<file path="src/rtl/adjust_ctrl.sv">
// Push-button adjustment controller: synchronizes/debounces four keys and drives
// one-hot inc/dec/reset strobes with hold-to-repeat into the selected filter stage.

module adjust_ctrl_deb #(
  parameter int DEBOUNCE = 4
) (
  input  logic clk,
  input  logic rst,
  input  logic i_raw,
  output logic o_lvl
);
  localparam int CW = $clog2(DEBOUNCE) + 1;

  logic [1:0]    r_sync;
  logic          r_clean;
  logic [CW-1:0] r_cnt;

  always_ff @(posedge clk or posedge rst) begin
    if (rst) begin
      r_sync  <= '0;
      r_clean <= 1'b0;
      r_cnt   <= '0;
    end else begin
      r_sync <= {r_sync[0], i_raw};
      if (r_sync[1] == r_clean) begin
        r_cnt <= '0;
      end else if (r_cnt == CW'(DEBOUNCE - 1)) begin
        r_clean <= ~r_clean;
        r_cnt   <= '0;
      end else begin
        r_cnt <= r_cnt + 1'b1;
      end
    end
  end

  assign o_lvl = r_clean;
endmodule

module adjust_ctrl #(
  parameter int NUM_TGT      = 4,
  parameter int DEBOUNCE     = 500000,
  parameter int REPEAT_DELAY = 25000000,
  parameter int REPEAT_RATE  = 5000000
) (
  input  logic               clk,
  input  logic               rst,
  input  logic               btn_up,
  input  logic               btn_down,
  input  logic               btn_sel,
  input  logic               btn_clr,
  output logic [NUM_TGT-1:0] inc,
  output logic [NUM_TGT-1:0] dec,
  output logic [NUM_TGT-1:0] tgt_rst,
  output logic [2:0]         sel,
  output logic               repeating
);
  localparam int NBTN = 4;
  localparam int TMAX = (REPEAT_DELAY > REPEAT_RATE) ? REPEAT_DELAY : REPEAT_RATE;
  localparam int TW   = $clog2(TMAX) + 1;
  localparam logic [TW-1:0] T_DLY  = TW'(REPEAT_DELAY - 1);
  localparam logic [TW-1:0] T_RATE = TW'(REPEAT_RATE - 1);

  typedef enum logic [1:0] {S_IDLE, S_WAIT, S_REPEAT, S_LOCK} state_t;

  logic [NBTN-1:0]    w_raw, w_lvl;
  logic [1:0]         r_prev;
  logic               w_u, w_d, w_sel_rise, w_clr_rise, w_held, w_opp;
  state_t             r_state, w_nstate;
  logic               r_dir, w_ndir;
  logic [TW-1:0]      r_timer, w_ntimer;
  logic [2:0]         r_sel, w_nsel;
  logic               w_pinc, w_pdec, w_ptrst;
  logic [NUM_TGT-1:0] r_inc, r_dec, r_trst, w_oh;

  assign w_raw = {btn_clr, btn_sel, btn_down, btn_up};

  generate
    for (genvar gi = 0; gi < NBTN; gi++) begin : g_btn
      adjust_ctrl_deb #(.DEBOUNCE(DEBOUNCE)) u_deb (
        .clk   (clk),
        .rst   (rst),
        .i_raw (w_raw[gi]),
        .o_lvl (w_lvl[gi])
      );
    end
  endgenerate

  assign w_u        = w_lvl[0];
  assign w_d        = w_lvl[1];
  assign w_sel_rise = w_lvl[2] & ~r_prev[0];
  assign w_clr_rise = w_lvl[3] & ~r_prev[1];
  assign w_held     = r_dir ? w_u : w_d;
  assign w_opp      = r_dir ? w_d : w_u;
  assign w_oh       = {{(NUM_TGT-1){1'b0}}, 1'b1} << r_sel;

  // Clear beats select beats the up/down machine; both force LOCKOUT.
  always_comb begin
    w_nstate = r_state;
    w_ndir   = r_dir;
    w_ntimer = r_timer;
    w_nsel   = r_sel;
    w_pinc   = 1'b0;
    w_pdec   = 1'b0;
    w_ptrst  = 1'b0;
    if (w_clr_rise) begin
      w_ptrst  = 1'b1;
      w_nstate = S_LOCK;
    end else if (w_sel_rise) begin
      w_nsel   = (r_sel == 3'(NUM_TGT - 1)) ? 3'd0 : r_sel + 3'd1;
      w_nstate = S_LOCK;
    end else begin
      case (r_state)
        S_IDLE: begin
          if (w_u && w_d) begin
            w_nstate = S_LOCK;
          end else if (w_u || w_d) begin
            w_pinc   = w_u;
            w_pdec   = w_d;
            w_ndir   = w_u;
            w_ntimer = T_DLY;
            w_nstate = S_WAIT;
          end
        end
        S_WAIT, S_REPEAT: begin
          if (!w_held) begin
            w_nstate = S_IDLE;
          end else if (w_opp) begin
            w_nstate = S_LOCK;
          end else if (r_timer == '0) begin
            w_pinc   = r_dir;
            w_pdec   = ~r_dir;
            w_ntimer = T_RATE;
            w_nstate = S_REPEAT;
          end else begin
            w_ntimer = r_timer - 1'b1;
          end
        end
        default: begin
          if (!w_u && !w_d) w_nstate = S_IDLE;
        end
      endcase
    end
  end

  always_ff @(posedge clk or posedge rst) begin
    if (rst) begin
      r_prev  <= '0;
      r_state <= S_IDLE;
      r_dir   <= 1'b0;
      r_timer <= '0;
      r_sel   <= '0;
      r_inc   <= '0;
      r_dec   <= '0;
      r_trst  <= '0;
    end else begin
      r_prev  <= w_lvl[3:2];
      r_state <= w_nstate;
      r_dir   <= w_ndir;
      r_timer <= w_ntimer;
      r_sel   <= w_nsel;
      r_inc   <= w_pinc  ? w_oh : '0;
      r_dec   <= w_pdec  ? w_oh : '0;
      r_trst  <= w_ptrst ? w_oh : '0;
    end
  end

  assign inc       = r_inc;
  assign dec       = r_dec;
  assign tgt_rst   = r_trst;
  assign sel       = r_sel;
  assign repeating = (r_state == S_REPEAT);
endmodule
</file>
<file path="config.mk">
export PLATFORM = ihp-sg13g2
export DESIGN_NAME = adjust_ctrl
export DESIGN_NICKNAME = d
export VERILOG_FILES = /design/src/rtl/adjust_ctrl.sv
export SDC_FILE = /design/constraint.sdc
export NUM_CORES = 1
export LEC_CHECK = 0
export BUFFER_PORTS_ARGS = -buffer_cell sg13g2_buf_2
export CORE_ASPECT_RATIO = 0.6
export CORE_MARGIN = 24
export CORE_UTILIZATION = 30
export CTS_CLUSTER_SIZE = 6
export DETAILED_ROUTE_END_ITERATION = 7
export SLEW_MARGIN = 30
export SYNTH_ARGS = -nofsm -noshare
export SYNTH_HDL_FRONTEND = slang
export SYNTH_SLANG_ARGS = --single-unit
</file>
<file path="constraint.sdc">
create_clock -name clk -period 3.4 [get_ports clk]
set_clock_uncertainty 0.05 [all_clocks]
set_input_delay 0.34 -clock clk [delete_from_list [all_inputs] [get_ports clk]]
set_output_delay 0.34 -clock clk [all_outputs]
set_load 0.05 [all_outputs]
</file>
==> flow_summary.json, run 1 <==
{
  "run_status": "finished with violations",
  "violations": "fanout limit",
  "timing.final.hold_violations": 0,
  "place_inst": 711,
  "min-delay-path-class": "register to register",
  "synth.ff_latch_count": 138,
  "worst_hold_path.num_cells": 0,
  "die_area_sq_mm": 0.0635,
  "initial_antenna_violation_count": 0,
  "grt_max_degree": 17,
  "ff2ff_path_depth": 7,
  "grt_pass1_wl_mm": 32.8,
  "cts.path.max_buffers": 3,
  "endpoint_kind_of_the_worst_setup_timing_path": "register",
  "power-per-cell-area_mw_per_mm2": 305,
  "mappedNetlistArea_sq_mm": 0.0123,
  "chipWidth_um": 310,
  "route.top_layer_used": "Metal4",
  "setup-violations-final": 0,
  "syn-mean-instance-area_sq_um": 17.7,
  "drcViolationCount": 0,
  "regToRegSetupSlack_ns": 1.71,
  "max-vdd-ir-drop_v": 0.0125,
  "area.growth.synth_to_final_pct": 13.5,
  "critPathRequiredTime_ns": 3.58,
  "drv.max_cap_violation_count": 0,
  "routabilityCongestion": 0.473,
  "grt_setup_unrepaired": "false",
  "synth_top_flop_cell": "sg13g2_dfrbpq_1",
  "antenna_cells_inserted": 0,
  "total_power_mw": 4.27,
  "clock_power_share_pct": 46.7,
  "routed_wirelength_mm": 19.8,
  "worst_setup_hold_path_clk_slew_ns": 0.02,
  "initial_utilization_pct": 31.2,
  "drtIter0Drc": 194,
  "dp_hpwl_mm": 14.4,
  "clkSinkCount": 138,
  "post-route-cell-area_sq_mm": 0.0140,
  "layout-drive-gt1-share_pct": 10.9,
  "grt_pass1_vias": 5333,
  "number_of_warning_messages_in_the_yosys_log": 1,
  "tritoncts": "done",
  "synthesis.nets": 703,
  "detailed_place.area_sq_mm": 0.0124,
  "design.core.area_sq_mm": 0.0396,
  "fin_crit_sh_pct": 49.7,
  "globalRoute.totalOverflow": 0,
  "synth.area.top_cells": "sg13g2_dfrbpq_1 (55%), sg13g2_nor2_1 (5.7%), sg13g2_xnor2_1 (5.3%)",
  "yosys-top-cells-count": "sg13g2_dfrbpq_1 (138), sg13g2_nor2_1 (97), sg13g2_nand2_1 (45), sg13g2_xnor2_1 (45), sg13g2_nor3_1 (38)",
  "finished_layout_cells": 774,
  "power_frac_seq_pct": 52.0,
  "vias": 4951,
  "clock.fmax_ghz": 0.591,
  "totalNegativeSetupSlack_ns": 0,
  "postCtsResizedCells": 0,
  "finalWorstPathRequiredPeriod_ns": 1.69,
  "global_route.usage.total_pct": 4.22,
  "metal3RoutedLength_mm": 10.6,
  "synth_top_cell_by_area": "sg13g2_dfrbpq_1",
  "metal4_wirelength_um": 199,
  "cellLeakagePower_nw": 1680,
  "setup.worst_path.class": "register to register",
  "pwr-share-comb_pct": 1.2,
  "synth_largest_type_area_fraction_pct": 54.9,
  "tightest_slew_ns": 0.382,
  "final_antenna_net_count": 0,
  "dieHeight_um": 205,
  "num-nets-final": 772,
  "detail_route.wl_per_cell_um": 25.5,
  "power_report.internal_total_mw": 3.63,
  "cts_setup_buffers": 0,
  "postSynthCellCount": 697,
  "ys_types": 35,
  "cts_root_buf": "sg13g2_buf_8",
  "drt_pre_antenna_iters": 5,
  "p_sw_uw": 639,
  "tritoncts.num_buffers": 49,
  "htreeDepth": 5,
  "ioPinCount": 22,
  "fp-row-count": 40,
  "io_buffers": 21,
  "slew_limit_fails": 0,
  "metal2_length_mm": 9.00,
  "yosys.cell_count.top_type": "sg13g2_dfrbpq_1",
  "crit_arrival_ns": 1.87,
  "p_sw_share_pct": 15.0,
  "slew-limit-headroom_pct": 84.8,
  "critical_path.max_fanout": 8,
  "nWellTaps": 0,
  "worst_setup_path_start_kind": "register",
  "avgViaCountPerCell": 6.40,
  "yosysSeqAreaShare_pct": 54.9,
  "worst_skew_pair.late_latency_ns": 0.37,
  "drv_fanout": 1
}
layer usage:
layer / track usage (%) / vias to the layer above
Metal2: 8.68 / 2292
Metal1: - / 2622
Metal5: 0 / -
Metal4: 0 / 0
Metal3: 8.21 / 37
registers in the layout, summed over array words and instances (netlist names), 3 cells and up:
register	flops
g_btn.u_deb.r_sync	8
g_btn.u_deb.r_cnt	80
tgt_rst	4
sel	3
inc	4
dec	4
r_timer	26
g_btn.u_deb.o_lvl	4
per-stage QoR:
stage	hold slack [ns]	setup WS (ns)	util [%]
floorplan	0.134	0.446	-
global placement	0.136	1.77	31.2
detailed placement	0.136	1.74	31.2
CTS	0.143	1.73	35.4
global route	0.148	1.57	35.4
finish	0.141	1.71	35.4
final cells by class:
type | count | area (sq um)
fillers | 2472 | 25600
flip-flops and latches | 138 | 6760
multi-input cells | 484 | 4970
clock buffers | 49 | 1500
repair buffers | 65 | 546
inverters | 28 | 152
clock inverters | 10 | 54.4
cell usage in the layout (no fill, tap or decap), types with 4 or more instances in the layout:
cell	netlist	layout
sg13g2_dfrbpq_1	138	138
sg13g2_nor2_1	97	97
sg13g2_xnor2_1	45	45
sg13g2_nand2_1	45	45
sg13g2_buf_1	24	40
sg13g2_inv_1	28	38
sg13g2_nor3_1	38	38
sg13g2_xor2_1	35	35
sg13g2_o21ai_1	35	35
sg13g2_buf_8	2	33
sg13g2_nand4_1	24	24
sg13g2_nor4_1	23	23
sg13g2_nand3_1	23	23
sg13g2_buf_2	15	21
sg13g2_a21oi_1	17	17
sg13g2_buf_16	0	16
sg13g2_nand2b_1	12	12
sg13g2_or2_1	11	11
sg13g2_and4_1	10	10
sg13g2_and2_1	10	10
sg13g2_nor2b_1	9	9
sg13g2_a22oi_1	8	8
sg13g2_or4_1	7	7
sg13g2_and3_1	5	5
sg13g2_or3_1	5	5
sg13g2_mux2_1	5	5
sg13g2_nor4_2	4	4
sg13g2_a21oi_2	4	4
sg13g2_dlygate4sd3_1	0	4
critical path, stage by stage, from the launching register on:
cell             delay [ns]
sg13g2_dfrbpq_1        0.22
sg13g2_nand2b_1        0.17
sg13g2_and4_1          0.18
sg13g2_a21oi_1         0.33
sg13g2_buf_1           0.22
sg13g2_buf_1           0.20
sg13g2_o21ai_1         0.11
sg13g2_a21oi_1         0.07
repair_timing:
item	4_1_cts	5_1_grt
hold endpoints to repair	4	0
hold buffers	4	0
endpoints found under the setup margin	0	0
logic make-up (layout without fill, tap and decap cells):
group	Yosys count	count (layout)	synth area share [%]
buf+inv	75	152	4.84
flops	138	138	54.9
simple gates	332	332	24.8
mux	5	5	0.736
compound gates	67	67	5.33
xor+xnor	80	80	9.42
power groups by stage:
stage	combinational (mW)	sequential [mW]	clock (mW)
CTS	0.0536	2.22	2.02
detailed placement	0.0500	2.24	0
floorplan	0.0357	2.25	0
global route	0.0594	2.22	2.10
global placement	0.0498	2.24	0
finish	0.0521	2.22	2.00
path summary, 6_finish.rpt:
check                                         start                        to
setup / recovery               g_btn[3].u_deb.o_lvl               r_timer[15]
max in group asynchronous                       rst                    dec[1]
hold / removal             g_btn[1].u_deb.r_sync[0]  g_btn[1].u_deb.r_sync[1]
min in group asynchronous                       rst   g_btn[2].u_deb.r_cnt[7]
hold reg to reg            g_btn[1].u_deb.r_sync[0]  g_btn[1].u_deb.r_sync[1]
setup reg to reg               g_btn[3].u_deb.o_lvl               r_timer[15]
Power figures use the tool's default switching activity.
==> run 2, diff against run 1 <==
clock period = 1.45 ns   (was 3.4 ns; I/O delays follow)
==> run 2 against run 1 <==
Against the previous run:
- critical endpoint is now r_timer[23]
- the flow still finishes with violations (fanout limit)
- via count rose by 2.3%
- sequential power grew 130%
- largest power group unchanged
- first-iteration DRC count is 14% lower
==> flow_summary.json, run 2 (synthesized netlist as in run 1, its figures left out) <==
{
  "global_route.usage.total_pct": 4.20,
  "reg.largest.list": "g_btn.u_deb.r_cnt x80, r_timer x26, g_btn.u_deb.r_sync x8",
  "design.core.area_sq_mm": 0.0396,
  "drcViolationCount": 0,
  "cts_root_buf": "sg13g2_buf_8",
  "regToRegStartpoint": "r_timer[7]",
  "final_antenna_net_count": 0,
  "timing.critical_path.cells": "nor4_2 > nand4_1 > buf_2 > buf_1 > or4_1 > or3_1 > a21oi_2",
  "setup.worst_path.class": "register to register",
  "min-delay-path-class": "register to register",
  "cellLeakagePower_nw": 1660,
  "tritoncts.num_buffers": 49,
  "power-per-cell-area_mw_per_mm2": 696,
  "vias": 5064,
  "run_status": "finished with violations",
  "critPathRequiredTime_ns": 1.64,
  "drt_pre_antenna_iters": 4,
  "chipWidth_um": 310,
  "power_report.internal_total_mw": 8.52,
  "grt_pass1_wl_mm": 32.4,
  "p_sw_share_pct": 15.0,
  "worstHoldEndpoint": "g_btn[0].u_deb.r_sync[1]",
  "initial_antenna_violation_count": 0,
  "nWellTaps": 0,
  "finalWorstPathRequiredPeriod_ns": 1.36,
  "worst_hold_path.num_cells": 0,
  "regToRegSetupSlack_ns": 0.09,
  "layout-drive-gt1-share_pct": 13.7,
  "num-nets-final": 811,
  "slew-limit-headroom_pct": 87.9,
  "post-route-worst-setup-slack_ns": 0.0942,
  "endpoint_kind_of_the_worst_setup_timing_path": "register",
  "drv.max_cap_violation_count": 0,
  "max-vdd-ir-drop_v": 0.00873,
  "ff2ff_path_depth": 7,
  "postLayoutCoreUtil_pct": 36.4,
  "worst_skew_pair.late_latency_ns": 0.37,
  "htreeDepth": 5,
  "p_sw_mw": 1.50,
  "clkSinkCount": 138,
  "final_common_cell": "sg13g2_dfrbpq_1",
  "hp-start": "g_btn[0].u_deb.r_sync[0]",
  "drtIter0Drc": 167,
  "detail_route.wl_per_cell_um": 24.3,
  "critical_path.reg2reg.endpoint": "r_timer[23]",
  "clock.fmax_ghz": 0.738,
  "tightest_slew_ns": 0.304,
  "die_area_sq_mm": 0.0635,
  "largest_register_ff_count": 80,
  "dp_hpwl_mm": 14.3,
  "ioPinCount": 22,
  "dpl_worst_slack_ns": 0.0280,
  "io_buffers": 21,
  "crit_arrival_ns": 1.55,
  "totalNegativeSetupSlack_ns": 0,
  "grt_max_degree": 17,
  "globalRoute.totalOverflow": 0,
  "cpLargestDelayFamily": "simple AND/OR/NAND/NOR gates",
  "timing.critical_path.slowest_cell_delay_ns": 0.21,
  "worst_setup_path_start_kind": "register",
  "violations": "fanout limit",
  "num-fill-cells": 2469,
  "regMostFlops": "g_btn.u_deb.r_cnt",
  "avgViaCountPerCell": 6.23,
  "power_frac_seq_pct": 52.0,
  "most-common-layout-cells": "sg13g2_dfrbpq_1 (136), sg13g2_nor2_1 (97), sg13g2_buf_1 (63)",
  "worst-path-buf-inv": 2,
  "timing.final.hold_violations": 0,
  "area.growth.synth_to_final_pct": 16.9,
  "dieHeight_um": 205,
  "fin_crit_sh_pct": 93.5,
  "worst-path-stages": 7,
  "routed_wirelength_mm": 19.7,
  "grt_pass1_vias": 5457,
  "tritoncts": "done",
  "antenna_cells_inserted": 0,
  "worst_setup_hold_path_clk_slew_ns": 0.02,
  "clock_power_share_pct": 46.7,
  "total_power_mw": 10.0,
  "cpMaxStageDelayCell": "sg13g2_or4_1",
  "pwr-share-comb_pct": 1.3,
  "critical_path.max_fanout": 7,
  "initial_utilization_pct": 31.2,
  "fp-row-count": 40,
  "slew_limit_fails": 0,
  "setup-violations-final": 0,
  "cts.path.max_buffers": 3,
  "routabilityCongestion": 0.479,
  "drv_fanout": 1
}
## run 2: per-stage QoR
stage	hold slack (ns)	instances	area [sq um]
CTS	0.143	808	14300
floorplan	0.127	697	12300
global placement	0.136	744	12700
global route	0.141	813	14400
detailed placement	0.135	744	12700
finish	0.141	813	14400
## run 2: layout make-up
| type | instances | area, sq um | area share, % |
|---|---|---|---|
| clock buffer | 49 | 1500 | 10.4 |
| sequential | 138 | 6760 | 47.0 |
| timing repair buffer | 104 | 905 | 6.29 |
| inverter | 28 | 158 | 1.10 |
| multi-input combinational | 484 | 5020 | 34.8 |
| clock inverter | 10 | 54.4 | 0.378 |
## run 2: per-layer routing
layer   wire (um)  up-vias  track usage (%)
Metal1          -     2700                -
Metal5          0        -                0
Metal2       9070     2312             8.46
Metal4        199        0          0.00675
Metal3      10500       52             8.31
## run 2: worst max path at each step
| stage | start | endpoint | slack (ns) |
|---|---|---|---|
| finish | r_timer[7] | r_timer[23] | 0.09 |
| global placement | r_timer[7] | r_timer[15] | 0.06 |
| global route | r_timer[7] | r_timer[25] | -0.01 |
| floorplan | r_state[1] | r_state[0] | 0.11 |
| CTS | r_timer[7] | r_timer[25] | 0.008 |
| detailed placement | r_timer[7] | r_timer[15] | 0.03 |
## run 2: what timing repair did
item,CTS,global route
setup endpoints to repair,0,30
setup buffers,0,5
endpoints found under the hold margin,5,0
resized for setup,0,14
hold buffers,5,0
## run 2: power groups by stage
stage / sequential [mW] / clock [mW] / combinational [mW]
6_report: 5.21 / 4.68 / 0.135
5_1_grt: 5.21 / 4.93 / 0.153
4_1_cts: 5.21 / 4.74 / 0.139
3_5_place_dp: 5.25 / 0 / 0.130
3_3_place_gp: 5.25 / 0 / 0.128
2_1_floorplan: 5.25 / 0 / 0.0841
